`src/rtl/pipe_hazard_ctrl_pkg.sv`:
```
// ============================================================================
// pipe_hazard_ctrl_pkg : shared state encoding, control bundle and defaults
// Rev 1.0
// ============================================================================
`default_nettype none

package pipe_hazard_ctrl_pkg;

  typedef enum logic {
    ST_RUN = 1'b0,
    ST_MC  = 1'b1
  } hz_state_t;

  localparam int MC_CYCLES_DEF = 32;

  typedef struct packed {
    logic stall_pc;
    logic stall_if;
    logic stall_id;
    logic stall_ex;
    logic stall_mem;
    logic flush_id;
    logic flush_ex;
    logic flush_mem;
  } hz_ctrl_t;

  localparam hz_ctrl_t CTRL_NONE     = 8'b00000_000;
  localparam hz_ctrl_t CTRL_TRAP     = 8'b00000_111;
  localparam hz_ctrl_t CTRL_MEM_WAIT = 8'b11111_000;
  localparam hz_ctrl_t CTRL_MC       = 8'b11110_001;
  localparam hz_ctrl_t CTRL_BRANCH   = 8'b00000_110;
  localparam hz_ctrl_t CTRL_LOAD_USE = 8'b11100_010;

endpackage

`default_nettype wire

```
`src/rtl/pipe_hazard_ctrl_if.sv`:
```
// ============================================================================
// pipe_hazard_ctrl_if : pipeline-side hazard inputs and hold/flush outputs
// Rev 1.0   (perf port present with BUCEROS_STALL_PERF_EN)
// ============================================================================
`default_nettype none

interface pipe_hazard_ctrl_if #(
  parameter int REG_ADDR_W = 5
`ifdef BUCEROS_STALL_PERF_EN
  , parameter int PERF_W = 32
`endif
);

  logic [REG_ADDR_W-1:0] id_rs1_i;
  logic [REG_ADDR_W-1:0] id_rs2_i;
  logic                  id_rs1_used_i;
  logic                  id_rs2_used_i;
  logic [REG_ADDR_W-1:0] ex_rd_i;
  logic                  ex_load_i;
  logic                  ex_mc_start_i;
  logic                  ex_branch_taken_i;
  logic                  mem_wait_i;
  logic                  trap_i;

  logic stall_pc_o;
  logic stall_if_o;
  logic stall_id_o;
  logic stall_ex_o;
  logic stall_mem_o;
  logic flush_id_o;
  logic flush_ex_o;
  logic flush_mem_o;
  logic mc_busy_o;
`ifdef BUCEROS_STALL_PERF_EN
  logic [PERF_W-1:0] perf_stall_cnt_o;
`endif

  modport master (
    output id_rs1_i, id_rs2_i, id_rs1_used_i, id_rs2_used_i, ex_rd_i,
           ex_load_i, ex_mc_start_i, ex_branch_taken_i, mem_wait_i, trap_i,
    input  stall_pc_o, stall_if_o, stall_id_o, stall_ex_o, stall_mem_o,
           flush_id_o, flush_ex_o, flush_mem_o, mc_busy_o
`ifdef BUCEROS_STALL_PERF_EN
           , perf_stall_cnt_o
`endif
  );

  modport slave (
    input  id_rs1_i, id_rs2_i, id_rs1_used_i, id_rs2_used_i, ex_rd_i,
           ex_load_i, ex_mc_start_i, ex_branch_taken_i, mem_wait_i, trap_i,
    output stall_pc_o, stall_if_o, stall_id_o, stall_ex_o, stall_mem_o,
           flush_id_o, flush_ex_o, flush_mem_o, mc_busy_o
`ifdef BUCEROS_STALL_PERF_EN
           , perf_stall_cnt_o
`endif
  );

endinterface

`default_nettype wire

```
`src/rtl/pipe_hazard_ctrl_mc_cnt.sv`:
```
// ============================================================================
// hazard_mc_cnt : loadable down-counter with clear, freeze and zero flag
// Rev 1.0
// ============================================================================
`default_nettype none

module hazard_mc_cnt #(
  parameter int CNT_W = 6
) (
  input  logic             clk,
  input  logic             rst_n,
  input  logic             clear,
  input  logic             freeze,
  input  logic             load,
  input  logic [CNT_W-1:0] load_val,
  input  logic             dec,
  output logic             zero
);

  logic [CNT_W-1:0] cnt;

  // clear (trap) beats freeze (bus wait), which beats load/decrement
  always_ff @(posedge clk) begin
    if (!rst_n || clear) begin
      cnt <= '0;
    end else if (!freeze) begin
      if (load) begin
        cnt <= load_val;
      end else if (dec && cnt != '0) begin
        cnt <= cnt - CNT_W'(1);
      end
    end
  end

  assign zero = (cnt == '0);

endmodule

`default_nettype wire

```
`src/rtl/pipe_hazard_ctrl.sv`:
```
// ============================================================================
// pipe_hazard_ctrl : pipeline hold/flush control (load-use, branch, multi-cycle
// EX, bus wait, trap). Option BUCEROS_STALL_PERF_EN adds a stall-cycle counter.
// Rev 1.0
// ============================================================================
`default_nettype none

module pipe_hazard_ctrl
  import pipe_hazard_ctrl_pkg::*;
#(
  parameter int REG_ADDR_W = 5,
  parameter int MC_CYCLES  = MC_CYCLES_DEF,
  parameter int CNT_W      = 6
`ifdef BUCEROS_STALL_PERF_EN
  , parameter int PERF_W   = 32
`endif
) (
  input  logic              clk,
  input  logic              rst_n,
  pipe_hazard_ctrl_if.slave hz
);

  hz_state_t             state_q;
  hz_state_t             state_d;
  hz_ctrl_t              ctrl;
  logic                  mc_load;
  logic                  mc_zero;
  logic                  load_use;
  logic [REG_ADDR_W-1:0] ex_rd;

  assign ex_rd = hz.ex_rd_i;

  assign load_use = hz.ex_load_i && (ex_rd != '0) &&
                    ((hz.id_rs1_used_i && (hz.id_rs1_i == ex_rd)) ||
                     (hz.id_rs2_used_i && (hz.id_rs2_i == ex_rd)));

  hazard_mc_cnt #(
    .CNT_W (CNT_W)
  ) u_mc_cnt (
    .clk      (clk),
    .rst_n    (rst_n),
    .clear    (hz.trap_i),
    .freeze   (hz.mem_wait_i),
    .load     (mc_load),
    .load_val (CNT_W'(MC_CYCLES - 1)),
    .dec      (state_q == ST_MC),
    .zero     (mc_zero)
  );

  always_ff @(posedge clk) begin
    if (!rst_n) begin
      state_q <= ST_RUN;
    end else begin
      state_q <= state_d;
    end
  end

  always_comb begin
    state_d = state_q;
    ctrl    = CTRL_NONE;
    mc_load = 1'b0;
    if (!rst_n) begin
      state_d = ST_RUN;
    end else if (hz.trap_i) begin
      ctrl    = CTRL_TRAP;
      state_d = ST_RUN;
    end else if (hz.mem_wait_i) begin
      ctrl    = CTRL_MEM_WAIT;
    end else if (state_q == ST_MC) begin
      // the zero-count cycle is the one in which the op leaves EX
      if (!mc_zero) begin
        ctrl    = CTRL_MC;
      end else begin
        state_d = ST_RUN;
      end
    end else if (hz.ex_mc_start_i) begin
      ctrl    = CTRL_MC;
      mc_load = 1'b1;
      state_d = ST_MC;
    end else if (hz.ex_branch_taken_i) begin
      ctrl    = CTRL_BRANCH;
    end else if (load_use) begin
      ctrl    = CTRL_LOAD_USE;
    end
  end

  assign hz.stall_pc_o  = ctrl.stall_pc;
  assign hz.stall_if_o  = ctrl.stall_if;
  assign hz.stall_id_o  = ctrl.stall_id;
  assign hz.stall_ex_o  = ctrl.stall_ex;
  assign hz.stall_mem_o = ctrl.stall_mem;
  assign hz.flush_id_o  = ctrl.flush_id;
  assign hz.flush_ex_o  = ctrl.flush_ex;
  assign hz.flush_mem_o = ctrl.flush_mem;
  assign hz.mc_busy_o   = rst_n && (state_q == ST_MC);

`ifdef BUCEROS_STALL_PERF_EN
  logic [PERF_W-1:0] perf_cnt;

  always_ff @(posedge clk) begin
    if (!rst_n) begin
      perf_cnt <= '0;
    end else if (ctrl.stall_pc && (perf_cnt != '1)) begin
      perf_cnt <= perf_cnt + PERF_W'(1);
    end
  end

  assign hz.perf_stall_cnt_o = rst_n ? perf_cnt : '0;
`endif

endmodule

`default_nettype wire
```
`src/flat_wrapper.sv`:
```
// flat-port wrapper written by rule: the top's interface ports become plain ports
module pipe_hazard_ctrl_flat import pipe_hazard_ctrl_pkg::*;
#(
  parameter int REG_ADDR_W = 5,
  parameter int MC_CYCLES  = MC_CYCLES_DEF,
  parameter int CNT_W      = 6

)
  (clk, rst_n, hz_id_rs1_i, hz_id_rs2_i, hz_id_rs1_used_i, hz_id_rs2_used_i, hz_ex_rd_i, hz_ex_load_i, hz_ex_mc_start_i, hz_ex_branch_taken_i, hz_mem_wait_i, hz_trap_i, hz_stall_pc_o, hz_stall_if_o, hz_stall_id_o, hz_stall_ex_o, hz_stall_mem_o, hz_flush_id_o, hz_flush_ex_o, hz_flush_mem_o, hz_mc_busy_o);
  pipe_hazard_ctrl_if #(.REG_ADDR_W(REG_ADDR_W)) hz_i ();
  input  logic clk;
  input  logic rst_n;
  input wire logic [$bits(hz_i.id_rs1_i)-1:0] hz_id_rs1_i;
  input wire logic [$bits(hz_i.id_rs2_i)-1:0] hz_id_rs2_i;
  input wire logic [$bits(hz_i.id_rs1_used_i)-1:0] hz_id_rs1_used_i;
  input wire logic [$bits(hz_i.id_rs2_used_i)-1:0] hz_id_rs2_used_i;
  input wire logic [$bits(hz_i.ex_rd_i)-1:0] hz_ex_rd_i;
  input wire logic [$bits(hz_i.ex_load_i)-1:0] hz_ex_load_i;
  input wire logic [$bits(hz_i.ex_mc_start_i)-1:0] hz_ex_mc_start_i;
  input wire logic [$bits(hz_i.ex_branch_taken_i)-1:0] hz_ex_branch_taken_i;
  input wire logic [$bits(hz_i.mem_wait_i)-1:0] hz_mem_wait_i;
  input wire logic [$bits(hz_i.trap_i)-1:0] hz_trap_i;
  output wire logic [$bits(hz_i.stall_pc_o)-1:0] hz_stall_pc_o;
  output wire logic [$bits(hz_i.stall_if_o)-1:0] hz_stall_if_o;
  output wire logic [$bits(hz_i.stall_id_o)-1:0] hz_stall_id_o;
  output wire logic [$bits(hz_i.stall_ex_o)-1:0] hz_stall_ex_o;
  output wire logic [$bits(hz_i.stall_mem_o)-1:0] hz_stall_mem_o;
  output wire logic [$bits(hz_i.flush_id_o)-1:0] hz_flush_id_o;
  output wire logic [$bits(hz_i.flush_ex_o)-1:0] hz_flush_ex_o;
  output wire logic [$bits(hz_i.flush_mem_o)-1:0] hz_flush_mem_o;
  output wire logic [$bits(hz_i.mc_busy_o)-1:0] hz_mc_busy_o;
  assign hz_i.id_rs1_i = hz_id_rs1_i;
  assign hz_i.id_rs2_i = hz_id_rs2_i;
  assign hz_i.id_rs1_used_i = hz_id_rs1_used_i;
  assign hz_i.id_rs2_used_i = hz_id_rs2_used_i;
  assign hz_i.ex_rd_i = hz_ex_rd_i;
  assign hz_i.ex_load_i = hz_ex_load_i;
  assign hz_i.ex_mc_start_i = hz_ex_mc_start_i;
  assign hz_i.ex_branch_taken_i = hz_ex_branch_taken_i;
  assign hz_i.mem_wait_i = hz_mem_wait_i;
  assign hz_i.trap_i = hz_trap_i;
  assign hz_stall_pc_o = hz_i.stall_pc_o;
  assign hz_stall_if_o = hz_i.stall_if_o;
  assign hz_stall_id_o = hz_i.stall_id_o;
  assign hz_stall_ex_o = hz_i.stall_ex_o;
  assign hz_stall_mem_o = hz_i.stall_mem_o;
  assign hz_flush_id_o = hz_i.flush_id_o;
  assign hz_flush_ex_o = hz_i.flush_ex_o;
  assign hz_flush_mem_o = hz_i.flush_mem_o;
  assign hz_mc_busy_o = hz_i.mc_busy_o;
  pipe_hazard_ctrl #(.REG_ADDR_W(REG_ADDR_W), .MC_CYCLES(MC_CYCLES), .CNT_W(CNT_W)) u_core (.clk(clk), .rst_n(rst_n), .hz(hz_i));
endmodule
```
`config.mk`:
```
export PLATFORM = ihp-sg13g2
export DESIGN_NAME = pipe_hazard_ctrl_flat
export DESIGN_NICKNAME = d
export VERILOG_FILES = /design/src/rtl/pipe_hazard_ctrl_pkg.sv /design/src/rtl/pipe_hazard_ctrl_if.sv /design/src/rtl/pipe_hazard_ctrl_mc_cnt.sv /design/src/rtl/pipe_hazard_ctrl.sv /design/src/flat_wrapper.sv
export SDC_FILE = /design/constraint.sdc
export NUM_CORES = 1
export LEC_CHECK = 0
export BUFFER_PORTS_ARGS = -buffer_cell sg13g2_buf_1
export CAP_MARGIN = 25
export CORE_AREA = 22 22 85 88
export DETAILED_ROUTE_END_ITERATION = 16
export DIE_AREA = 0 0 107 110
export SLEW_MARGIN = 20
export SYNTH_ARGS = -nofsm -noshare
export SYNTH_HDL_FRONTEND = slang
export SYNTH_SLANG_ARGS = --single-unit
```
`constraint.sdc`:
```
create_clock -name clk -period 1.1 [get_ports clk]
set_input_delay 0.11 -clock clk [delete_from_list [all_inputs] [get_ports clk]]
set_output_delay 0.11 -clock clk [all_outputs]
set_load 0.01 [all_outputs]
```
==> results.txt, run 1 <==
----------------------------------------------------
[STA]
  Portion of the clock cycle consumed by the worst path in the final layout ... 105%
  Total Negative Setup Slacks ... -176 ps
  Max-fanout violation count ... 0
  Worst path setup slack after routing ... -49.6 ps
  Final Slew Violations ... 0
  Final clock skew ... ~3.3 ps
  Actual slew at the worst max-slew pin ... between 150 and 200 ps
  Max_slew headroom ... between 90% and 100%
  Number of hold-slack violations in the final timing report ... 0
  Shortest period the worst path allows ... 1150 ps
  Peak Freq ... approximately 870 MHz
  Setup repair after global routing missed its margin ... true
  Final number of setup-violating endpoints ... 4

[Layout]
  Share of layout cells above drive strength 1 ... between 10% and 20%
  Number of inserted diodes ... 0
  FILL cells ... ~280
  Area overhead of the layout relative to synthesis ... 27.9%
  Final Net Count ... approximately 160
  Multi-input gate area in the final layout ... between 700 and 800 um^2
  FF+latch area ... about 350 um^2

[Place]
  Pre-CTS worst setup slack ... between 20 and 25 ps
  RePlAce Congestion ... 0.644
  Hpwl dp ... between 2 and 3 mm
  Number of buffers added on ports ... 32

[Die]
  Number of well-tap cells placed ... 0
  Row Count ... 17
  Initial Util ... between 20% and 30%
  Overall die area ... about 12000 um^2
  Die Wd ... 107 um
  Placeable core region ... around 4000 um^2
  Floorplan die height ... ~110 um
  I/O pin cnt ... 33

[Detailed routing]
  Overall routed net length ... around 3.1 mm
  # DRC ... 0
  Via count ... 709
  Average wire per standard cell ... roughly 24 um
  Antenna-violating nets left ... 0
  1st-iter DRT viols ... 67
  DR vias/cell ... roughly 5.4
  Pre-Repair DR Iteration Count ... 4

[Run status]
  Violated checks ... setup timing
  Result of the run ... finished with violations

[Global routing]
  Total global routing track utilization ... under 10%
  Maximum number of pins on one net before global-route repair ... 9
  Remaining global-route overflow ... 0
  First-pass GRT wire length ... ~4.9 mm
  Vias in the first global route ... approximately 750
  Number of antenna violations at the first check in global routing ... 0

[Setup path]
  Ordered list of cells on the worst path ... or4_1, nor3_2, a21o_2, o21ai_1, buf_2
  Startpoint kind of the worst setup timing path ... flop
  Required @ worst endpoint ... 990 ps
  CP Buf/Inv Count ... 1
  Critical path arrival ... 1040 ps
  Slowest cell on crit path ... sg13g2_or4_1
  Longest individual stage delay on the worst path ... ~230 ps
  R2R cell count ... 5
  Kind of capture point of the worst setup path ... output pin
  Maximum net fanout on the critical path ... 3
  Stages on the worst setup path ... 5
  Critical Setup Path Class ... flop to output pin
  Gate family responsible for the most delay along the worst path ... simple AND/OR/NAND/NOR gates

[Clocking]
  Clock slew at reported path FFs ... 40 ps
  Clock sink count ... 7
  Clock buffers created by TritonCTS ... 3
  TritonCTS clock tree ... built
  Depth of the CTS H-tree ... 1
  Clock network latency to the later pin of the worst-skew pair ... 150 ps
  Maximum number of buffers from clock root to sink ... 2
  Clock root buffer ... sg13g2_buf_2
  Total of hold buffers inserted after clock tree synthesis ... 0

[Worst hold path]
  Depth of the worst hold-timing path ... 2
  Path category of the worst min-delay check ... input pin to flop

[Job]
  Count of max-cap constraint violations ... 0

[Yosys]
  Sequential element share of the synthesized area ... around 29%
  Count of cell types in the netlist ... 28
  Flip-flop and latch count after synthesis ... 7
  Yosys warns ... 1
  Post-synthesis average cell area ... ~14 um^2
  Most used DFF post-synth ... sg13g2_dfrbpq_1
  Netlist area before placement ... 1190 um^2
  Gate count of the mapped netlist ... between 80 and 90

[Power]
  Total power consumption of the routed design ... 602 uW
  Cell area power density ... 395 nW/um^2
  Pleak ... 159 nW
  Max VDD drop ... ~930 uV

----------------------------------------------------
[metal layers]
layer	up-vias	GRT usage (%)	wire length, um
Metal2	304	9.56	1530
Metal4	0	0	96
Metal1	385	-	-
Metal5	-	0	0
Metal3	20	6.59	1480
[registers in the layout, indices dropped and copies added, names as in the netlist]
name	cells
u_core.state_q	1
u_core.u_mc_cnt.cnt	6
[layout make-up]
class	instances	area share, %
sequential	7	23.0
multi-input combinational	68	49.6
timing repair buffer	41	20.1
tie	7	3.33
inverter	5	1.79
clock buffer	3	1.79
clock inverter	1	0.357
[through the flow]
stage / instance area (um^2) / hold slack (ps) / util, % / cells
after floorplan: 1240 / 226 / - / 91
after global placement: 1440 / 291 / 35.5 / 123
after detailed placement: 1440 / 301 / 35.5 / 123
after CTS: 1520 / 170 / 37.6 / 132
after global routing: 1520 / 210 / 37.7 / 132
final: 1520 / 179 / 37.7 / 132
[cell usage after synthesis, types with 3 or more instances]
library cell,instances,area [um^2]
sg13g2_a21oi_1,5,45.4
sg13g2_nor4_1,3,32.7
sg13g2_dfrbpq_1,7,343
sg13g2_inv_1,5,27.2
sg13g2_and2_1,3,27.2
sg13g2_nor2_1,8,58.1
sg13g2_a221oi_1,3,43.5
sg13g2_nor3_1,3,27.2
sg13g2_nand2_1,5,36.3
sg13g2_nand2b_2,3,43.5
sg13g2_nand2b_1,5,45.4
sg13g2_xor2_1,8,116
sg13g2_nor3_2,3,49.0
sg13g2_o21ai_1,4,36.3
[where the power goes]
group          switching [mW]  internal [mW]
registers             0.00407          0.351
logic                  0.0673         0.0626
clock network          0.0611         0.0566
total                   0.132          0.470
[logic make-up after synthesis]
group | after synthesis | synth area share, %
flip-flops | 7 | 28.8
buffers and inverters | 9 | 7.46
AND/OR/NAND/NOR | 41 | 34.9
AO/OA/AOI/OAI | 16 | 14.6
other | 1 | 0.609
XOR/XNOR | 10 | 12.2
multiplexers | 1 | 1.52
[layout by cell type, fill, tap and decap left out]
| cell type | instances |
|---|---|
| sg13g2_buf_1 | 36 |
| sg13g2_xor2_1 | 8 |
| sg13g2_buf_2 | 8 |
| sg13g2_nor2_1 | 7 |
| sg13g2_tiehi | 7 |
| sg13g2_inv_1 | 6 |
| sg13g2_nand2b_1 | 5 |
| sg13g2_a21oi_1 | 5 |
| sg13g2_nand2_1 | 5 |
| sg13g2_o21ai_1 | 4 |
| sg13g2_dfrbpq_2 | 4 |
| sg13g2_nand2b_2 | 3 |
| sg13g2_nor3_2 | 3 |
| sg13g2_nor3_1 | 3 |
| sg13g2_nor4_1 | 3 |
| sg13g2_and2_1 | 3 |
| sg13g2_a221oi_1 | 3 |
| sg13g2_dfrbpq_1 | 3 |
| sg13g2_nor2b_1 | 2 |
| sg13g2_xnor2_1 | 2 |
| sg13g2_a22oi_1 | 2 |
| sg13g2_nand4_1 | 2 |
| sg13g2_or4_1 | 1 |
| sg13g2_a21o_2 | 1 |
| sg13g2_nor2_2 | 1 |
| sg13g2_a21o_1 | 1 |
| sg13g2_or2_2 | 1 |
| sg13g2_nand3_1 | 1 |
| sg13g2_mux2_1 | 1 |
| sg13g2_nor4_2 | 1 |
[path summary, 6_finish.rpt]
check	start	slack [ps]	endpoint
worst min register to register	u_core.u_mc_cnt.cnt[5]$_SDFFE_PP0P_	310	u_core.u_mc_cnt.cnt[5]$_SDFFE_PP0P_
worst max-delay path	u_core.u_mc_cnt.cnt[1]$_SDFFE_PP0P_	-50	hz_stall_id_o
worst min-delay path	hz_mem_wait_i	180	u_core.state_q$_SDFFE_PP0N_
worst max register to register	u_core.u_mc_cnt.cnt[1]$_SDFFE_PP0P_	160	u_core.u_mc_cnt.cnt[4]$_SDFFE_PP0P_
[repair_timing]
item,in CTS,in global routing
gates resized for setup,9,1
endpoints found under the setup margin,5,7
pin swaps,4,1
setup buffers,5,0
No activity file was read; power rests on OpenSTA's default activity.
==> run 2: changes to the inputs <==
--- a/config.mk
+++ b/config.mk
@@ -7,9 +7,9 @@
 export LEC_CHECK = 0
 export BUFFER_PORTS_ARGS = -buffer_cell sg13g2_buf_1
 export CAP_MARGIN = 25
-export CORE_AREA = 22 22 85 88
+export CORE_MARGIN = 22
+export CORE_UTILIZATION = 25
 export DETAILED_ROUTE_END_ITERATION = 16
-export DIE_AREA = 0 0 107 110
 export SLEW_MARGIN = 20
 export SYNTH_ARGS = -nofsm -noshare
 export SYNTH_HDL_FRONTEND = slang
==> run 2 against run 1 <==
  * The flow still finishes with violations (setup timing)
  * Clock power is 5% lower
  * Via count grew 4.1%
  * Die area rose by 8.6%
  * Sequential share of layout area decreased by 0.93 points
  * Global-route usage down 0.46 points
  * Worst setup slack better by 15 ps
  * Clock-buffer cell count unchanged
  * Critical path type unchanged
  * Critical endpoint is now hz_flush_mem_o
==> results.txt, run 2 (same netlist as run 1, synthesis figures left out) <==
----------------------------------------------------
[Run status]
  Result of the run ... finished with violations (unchanged)
  Violated checks ... setup timing (unchanged)

[Power]
  Max VDD drop ... 1760 uV (was 935 uV)
  Total power consumption of the routed design ... 605 uW (was 602 uW)
  Pleak ... 196 nW (was 159 nW)
  Cell area power density ... 387 nW/um^2 (was 395 nW/um^2)

[Setup path]
  Ordered list of cells on the worst path ... or4_1, nor3_2, buf_1, a21o_1, o21ai_1, buf_2 (was or4_1, nor3_2, a21o_2, o21ai_1, buf_2)
  Critical Setup Path Class ... flop to output pin (unchanged)
  Maximum net fanout on the critical path ... 3 (unchanged)
  Stages on the worst setup path ... 6 (was 5)
  Longest individual stage delay on the worst path ... 230 ps (about the same)
  Required @ worst endpoint ... 990 ps (about the same)
  Kind of capture point of the worst setup path ... output pin (unchanged)
  CP Buf/Inv Count ... 2 (was 1)
  Critical path arrival ... 1020 ps (was 1040 ps)
  Gate family responsible for the most delay along the worst path ... simple AND/OR/NAND/NOR gates (unchanged)
  Startpoint kind of the worst setup timing path ... flop (unchanged)
  R2R cell count ... 6 (was 5)
  Slowest cell on crit path ... sg13g2_or4_1 (unchanged)

[Detailed routing]
  1st-iter DRT viols ... 50 (was 67)
  Average wire per standard cell ... 22.7 um (was 23.6 um)
  Pre-Repair DR Iteration Count ... 4 (unchanged)
  Amount of wire on Metal4 after detailed routing ... 40 um (was 96 um)
  Via count ... 738 (was 709)
  Antenna-violating nets left ... 0 (unchanged)
  # DRC ... 0 (unchanged)
  Overall routed net length ... 3.08 mm (was 3.12 mm)
  Metal3 wirelength from detailed routing ... 1.47 mm (was 1.48 mm)
  Metal2 WL ... 1.57 mm (was 1.53 mm)
  DR vias/cell ... 5.43 (was 5.37)

[Place]
  Number of buffers added on ports ... 32 (unchanged)
  RePlAce Congestion ... 0.597 (was 0.644)
  Hpwl dp ... 2.68 mm (was 2.70 mm)
  Placed Instance Area ... 1450 um^2 (was 1440 um^2)
  Pre-CTS worst setup slack ... 60.4 ps (was 24.0 ps)

[Layout]
  Max reg flops ... 6 (unchanged)
  Multi-input gate area in the final layout ... 757 um^2 (unchanged)
  Most common cell after layout, fill and taps aside ... sg13g2_buf_1 (unchanged)
  Leading registers by flop count ... u_core.u_mc_cnt.cnt x6, u_core.state_q x1 (unchanged)
  Final Instance Area ... 1560 um^2 (was 1520 um^2)
  FF+latch area ... 345 um^2 (was 350 um^2)
  Reg with most FFs ... u_core.u_mc_cnt.cnt (unchanged)
  Share of layout cells above drive strength 1 ... 14.7% (was 16.7%)
  Commonest non-fill, non-tap cells in the layout ... sg13g2_buf_1 (40), sg13g2_xor2_1 (8), sg13g2_nor2_1 (7), sg13g2_buf_2 (7), sg13g2_tiehi (7) (was sg13g2_buf_1 (36), sg13g2_xor2_1 (8), sg13g2_buf_2 (8))
  FILL cells ... 334 (was 283)
  Final Net Count ... 161 (was 157)
  Number of inserted diodes ... 0 (unchanged)
  Area overhead of the layout relative to synthesis ... 31.2% (was 27.9%)

[Die]
  Initial Util ... 25.5% (was 29.5%)
  Overall die area ... 12800 um^2 (was 11800 um^2)
  I/O pin cnt ... 33 (unchanged)
  Floorplan die height ... 113 um (was 110 um)
  Row Count ... 18 (was 17)
  Die Wd ... 113 um (was 107 um)
  Placeable core region ... 4670 um^2 (was 4040 um^2)
  Number of well-tap cells placed ... 0 (unchanged)

[Clocking]
  Clock root buffer ... sg13g2_buf_2 (unchanged)
  Clock network latency to the later pin of the worst-skew pair ... 150 ps (about the same)
  Clock buffers created by TritonCTS ... 3 (unchanged)
  Maximum number of buffers from clock root to sink ... 2 (unchanged)
  Total of hold buffers inserted after clock tree synthesis ... 0 (unchanged)
  Clock slew at reported path FFs ... 40 ps (about the same)
  Clock sink count ... 7 (unchanged)
  Depth of the CTS H-tree ... 1 (unchanged)
  TritonCTS clock tree ... built (unchanged)

[STA]
  Worst path setup slack after routing ... -34.8 ps (was -49.6 ps)
  Shortest period the worst path allows ... 1130 ps (was 1150 ps)
  Final number of setup-violating endpoints ... 5 (was 4)
  Max-fanout violation count ... 0 (unchanged)
  Actual slew at the worst max-slew pin ... 194 ps (was 188 ps)
  Portion of the clock cycle consumed by the worst path in the final layout ... 103% (was 105%)
  Max_slew headroom ... 92.3% (was 92.5%)
  Setup repair after global routing missed its margin ... true (unchanged)
  Final Slew Violations ... 0 (unchanged)
  Peak Freq ... 881 MHz (was 870 MHz)
  Number of hold-slack violations in the final timing report ... 0 (unchanged)
  Final clock skew ... 2.49 ps (was 3.34 ps)
  Total Negative Setup Slacks ... -133 ps (was -176 ps)

[Global routing]
  Number of antenna violations at the first check in global routing ... 0 (unchanged)
  Total global routing track utilization ... 3.51% (was 3.96%)
  Maximum number of pins on one net before global-route repair ... 8 (was 9)
  First-pass GRT wire length ... 4.88 mm (was 4.90 mm)
  Vias in the first global route ... 767 (was 754)
  Remaining global-route overflow ... 0 (unchanged)

[Job]
  Count of max-cap constraint violations ... 0 (unchanged)

[Worst hold path]
  Path category of the worst min-delay check ... input pin to flop (unchanged)
  Depth of the worst hold-timing path ... 2 (unchanged)

----------------------------------------------------
==> run 2: layout make-up <==
| type | instances | area share, % |
|---|---|---|
| Multi-Input combinational cell | 68 | 48.4 |
| Timing Repair Buffer | 45 | 22.4 |
| Sequential cell | 7 | 22.0 |
| Tie cell | 7 | 3.25 |
| Inverter | 5 | 1.86 |
| Clock buffer | 3 | 1.74 |
| Clock inverter | 1 | 0.348 |
==> run 2: power breakdown <==
part           switching [mW]  total, mW  internal (mW)
combinational          0.0710      0.139         0.0683
clock                  0.0549      0.112         0.0564
sequential            0.00370      0.354          0.350
total                   0.130      0.605          0.475
==> run 2: final timing paths <==
check,end,from,slack (ps)
max,hz_flush_mem_o,u_core.u_mc_cnt.cnt[4]$_SDFFE_PP0P_,-30
min reg2reg,u_core.u_mc_cnt.cnt[4]$_SDFFE_PP0P_,u_core.u_mc_cnt.cnt[4]$_SDFFE_PP0P_,300
max reg2reg,u_core.u_mc_cnt.cnt[3]$_SDFFE_PP0P_,u_core.u_mc_cnt.cnt[4]$_SDFFE_PP0P_,110
min,u_core.state_q$_SDFFE_PP0N_,hz_mem_wait_i,190
==> run 2: through the flow <==
stage / hold slack (ps) / utilization [%] / instances
6_report: 193 / 33.5 / 136
5_1_grt: 197 / 33.5 / 136
4_1_cts: 176 / 32.2 / 131
3_5_place_dp: 307 / 31.0 / 125
3_3_place_gp: 293 / 31.0 / 125
2_1_floorplan: 226 / - / 91
==> run 2: worst register-to-register path: stages (launching register included) <==
cell             delay (ps)
sg13g2_dfrbpq_2         190
sg13g2_or4_1            230
sg13g2_nor3_2           100
sg13g2_buf_1            100
sg13g2_buf_1             80
sg13g2_nand2b_2          90
sg13g2_a221oi_1          60
==> run 2: repair_timing <==
item	in CTS	in global routing
setup buffers	2	5
pin swaps	5	2
endpoints found under the setup margin	5	7
resized for setup	5	4
==> run 2: layer usage <==
| metal | part of all wire (%) | GRT usage [%] | vias up |
|---|---|---|---|
| Metal1 | - | - | 393 |
| Metal5 | 0 | 0 | - |
| Metal4 | 1.3 | 0 | 0 |
| Metal2 | 51 | 8.53 | 335 |
| Metal3 | 48 | 5.83 | 10 |
==> run 3: changes to the inputs <==
--- a/config.mk
+++ b/config.mk
@@ -5,8 +5,10 @@
 export SDC_FILE = /design/constraint.sdc
 export NUM_CORES = 1
 export LEC_CHECK = 0
+export ABC_AREA = 1
 export BUFFER_PORTS_ARGS = -buffer_cell sg13g2_buf_1
 export CAP_MARGIN = 25
+export CORE_ASPECT_RATIO = 1.1
 export CORE_MARGIN = 22
 export CORE_UTILIZATION = 25
 export DETAILED_ROUTE_END_ITERATION = 16
==> run 3 against run 2 <==
  * Worst setup slack better by 34 ps
  * The flow still finishes with violations (setup timing)
  * Via count is 11% higher
  * Global-route usage is 0.38 points lower
  * Critical path depth increased by 3
  * Maximum frequency is 3.1% higher
  * Power grew 6.4%
  * Largest cell class unchanged
  * First-iteration DRC count fell by 32%
  * Synthesized area up 7.9%
  * Synthesized cell count is 38% higher
==> results.txt, run 3 <==
----------------------------------------------------
[Detailed routing]
  1st-iter DRT viols ... 34 (was 50)
  Overall routed net length ... 2.89 mm (was 3.08 mm)
  Antenna-violating nets left ... 0 (unchanged)
  # DRC ... 0 (unchanged)
  Average wire per standard cell ... 17.3 um (was 22.7 um)
  Pre-Repair DR Iteration Count ... 4 (unchanged)
  Via count ... 816 (was 738)
  DR vias/cell ... 4.89 (was 5.43)

[Clocking]
  Maximum number of buffers from clock root to sink ... 2 (unchanged)
  Clock sink count ... 7 (unchanged)
  Clock slew at reported path FFs ... 30 ps (was 40 ps)
  Depth of the CTS H-tree ... 1 (unchanged)
  Clock network latency to the later pin of the worst-skew pair ... 160 ps (was 150 ps)
  Total of hold buffers inserted after clock tree synthesis ... 0 (unchanged)
  Clock root buffer ... sg13g2_buf_4 (was sg13g2_buf_2)
  TritonCTS clock tree ... built (unchanged)
  Clock buffers created by TritonCTS ... 3 (unchanged)

[Yosys]
  Flip-flop and latch count after synthesis ... 7 (unchanged)
  Most instantiated cells after synthesis ... sg13g2_nand2_1 (21), sg13g2_nor2_1 (21), sg13g2_inv_1 (14) (was sg13g2_nor2_1 (8), sg13g2_xor2_1 (8), sg13g2_dfrbpq_1 (7))
  Count of cell types in the netlist ... 21 (was 28)
  Post-synthesis average cell area ... 11.0 um^2 (was 14.0 um^2)
  Sequential element share of the synthesized area ... 26.7% (was 28.8%)
  Most used DFF post-synth ... sg13g2_dfrbpq_1 (unchanged)
  Largest cells by area after synthesis ... sg13g2_dfrbpq_1 (27%), sg13g2_nand2_1 (12%), sg13g2_nor2_1 (12%), sg13g2_nand3_1 (8.5%), sg13g2_xor2_1 (6.8%) (was sg13g2_dfrbpq_1 (29%), sg13g2_xor2_1 (9.7%), sg13g2_nor2_1 (4.9%), sg13g2_nor3_2 (4.1%), sg13g2_buf_8 (4.0%))
  Yosys warns ... 1 (unchanged)
  Share of the synthesized area in the top cell type ... 26.7% (was 28.8%)
  Gate count of the mapped netlist ... 117 (was 85)
  Largest area contributor in the netlist ... sg13g2_dfrbpq_1 (unchanged)
  Netlist area before placement ... 1290 um^2 (was 1190 um^2)

[STA]
  Hold Slack ... 205 ps (was 193 ps)
  Final Slew Violations ... 0 (unchanged)
  Worst path setup slack after routing ... -0.925 ps (was -34.8 ps)
  Number of hold-slack violations in the final timing report ... 0 (unchanged)
  Max_slew headroom ... 91.3% (was 92.3%)
  Shortest period the worst path allows ... 1100 ps (was 1130 ps)
  Max-fanout violation count ... 0 (unchanged)
  Setup repair after global routing missed its margin ... true (unchanged)
  Peak Freq ... 908 MHz (was 881 MHz)
  Total Negative Setup Slacks ... -1.96 ps (was -133 ps)
  Actual slew at the worst max-slew pin ... 218 ps (was 194 ps)
  Final clock skew ... 0.708 ps (was 2.49 ps)
  Final number of setup-violating endpoints ... 3 (was 5)
  Portion of the clock cycle consumed by the worst path in the final layout ... 100% (was 103%)

[Die]
  Floorplan die height ... 119 um (was 113 um)
  Row Count ... 19 (was 18)
  I/O pin cnt ... 33 (unchanged)
  Number of well-tap cells placed ... 0 (unchanged)
  Overall die area ... 13400 um^2 (was 12800 um^2)
  Die Wd ... 112 um (was 113 um)
  Initial Util ... 26.3% (was 25.5%)
  Placeable core region ... 4900 um^2 (was 4670 um^2)

[Global routing]
  First-pass GRT wire length ... 4.61 mm (was 4.88 mm)
  Remaining global-route overflow ... 0 (unchanged)
  Maximum number of pins on one net before global-route repair ... 9 (was 8)
  Total global routing track utilization ... 3.12% (was 3.51%)
  Vias in the first global route ... 808 (was 767)
  Number of antenna violations at the first check in global routing ... 0 (unchanged)

[Place]
  Number of buffers added on ports ... 32 (unchanged)
  Pre-CTS worst setup slack ... 96.6 ps (was 60.4 ps)
  Hpwl dp ... 2.50 mm (was 2.68 mm)
  RePlAce Congestion ... 0.508 (was 0.597)
  Placed Instance Area ... 1580 um^2 (was 1450 um^2)

[Setup path]
  Critical path arrival ... 990 ps (was 1020 ps)
  Kind of capture point of the worst setup path ... output pin (unchanged)
  Startpoint kind of the worst setup timing path ... flop (unchanged)
  Maximum net fanout on the critical path ... 3 (unchanged)
  Critical Setup Path Class ... flop to output pin (unchanged)
  Required @ worst endpoint ... 990 ps (about the same)

[Power]
  Cell area power density ... 380 nW/um^2 (was 387 nW/um^2)
  Max VDD drop ... 4320 uV (was 1760 uV)
  Pleak ... 201 nW (was 196 nW)

[Layout]
  Leading registers by flop count ... u_core.u_mc_cnt.cnt x6, u_core.state_q x1 (unchanged)
  Max reg flops ... 6 (unchanged)
  Util after Layout ... 34.5% (was 33.5%)
  Reg with most FFs ... u_core.u_mc_cnt.cnt (unchanged)
  Commonest non-fill, non-tap cells in the layout ... sg13g2_buf_1 (37), sg13g2_nor2_1 (21), sg13g2_nand2_1 (19) (was sg13g2_buf_1 (40), sg13g2_xor2_1 (8), sg13g2_nor2_1 (7), sg13g2_buf_2 (7), sg13g2_tiehi (7))
  Most common cell after layout, fill and taps aside ... sg13g2_buf_1 (unchanged)
  Share of layout cells above drive strength 1 ... 14.4% (was 14.7%)
  Final Net Count ... 192 (was 161)
  Final Instance Area ... 1690 um^2 (was 1560 um^2)
  Number of inserted diodes ... 0 (unchanged)
  Area overhead of the layout relative to synthesis ... 31.5% (was 31.2%)

[Run status]
  Violated checks ... setup timing (unchanged)
  Result of the run ... finished with violations (unchanged)

[Worst hold path]
  Path category of the worst min-delay check ... input pin to flop (unchanged)

[Job]
  Count of max-cap constraint violations ... 0 (unchanged)

----------------------------------------------------
[run 3: power breakdown]
| part | internal, mW | switching, mW |
|---|---|---|
| Combinational | 0.0557 | 0.0710 |
| Clock | 0.102 | 0.0623 |
| Sequential | 0.350 | 0.00158 |
[run 3: through the flow]
stage	total power, mW	instances
2_1_floorplan	0.427	123
3_3_place_gp	0.476	158
3_5_place_dp	0.476	158
4_1_cts	0.649	167
5_1_grt	0.678	167
6_report	0.643	167
[run 3: path summary, 6_finish.rpt]
check / cells past startpoint / slack (ps) / endpoint / startpoint
worst max register to register: 9 / 90 / u_core.u_mc_cnt.cnt[0]$_SDFFE_PP0P_ / u_core.u_mc_cnt.cnt[1]$_SDFFE_PP0P_
worst min register to register: 2 / 310 / u_core.u_mc_cnt.cnt[5]$_SDFFE_PP0P_ / u_core.u_mc_cnt.cnt[5]$_SDFFE_PP0P_
worst max-delay path: 9 / -0.9 / hz_stall_id_o / u_core.u_mc_cnt.cnt[1]$_SDFFE_PP0P_
worst min-delay path: 4 / 200 / u_core.u_mc_cnt.cnt[5]$_SDFFE_PP0P_ / hz_ex_mc_start_i
[run 3: cells by family (layout without fill, tap and decap cells)]
kind of cell              after synthesis  after routing  share of synthesized area (%)
AOI/OAI and AO/OA                       7              7                           4.94
other                                   1              7                          0.564
buffers and inverters                  18             62                           8.46
DFF                                     7              7                           26.7
and+or+nand+nor                        76             76                           50.4
xor gates and xnor gates                8              8                           9.03
[run 3: what timing repair did]
action                     4_1_cts  5_1_grt
gates resized for setup          8        2
setup endpoints to repair        5        6
cloned                           0        0
setup buffers                    5        0
pin swaps                        4        2
[run 3: final cells by class]
type,count,area [um^2]
clock buffer,3,43.5
multi-input combinational,91,835
tie,7,50.8
fill,360,3200
sequential,7,347
timing repair buffer,42,314
inverter,16,96.2
clock inverter,1,5.44
[run 3: critical path, cell delays in order (launching register included)]
cell             delay, ps
sg13g2_dfrbpq_2        190
sg13g2_nor2_2           70
sg13g2_nand3_1         100
sg13g2_nor2_2           90
sg13g2_nand2b_2         60
sg13g2_nand2_2          30
sg13g2_nand3_1          80
sg13g2_nand2_2          60
sg13g2_nand2_2          60
sg13g2_buf_2            90
[run 3: routing by layer]
layer / global-route usage (%) / routed length (um) / vias to the layer above
Metal5: 0 / 0 / -
Metal4: 0 / 20 / 0
Metal3: 5.50 / 1490 / 4
Metal2: 7.19 / 1380 / 351
Metal1: - / - / 461
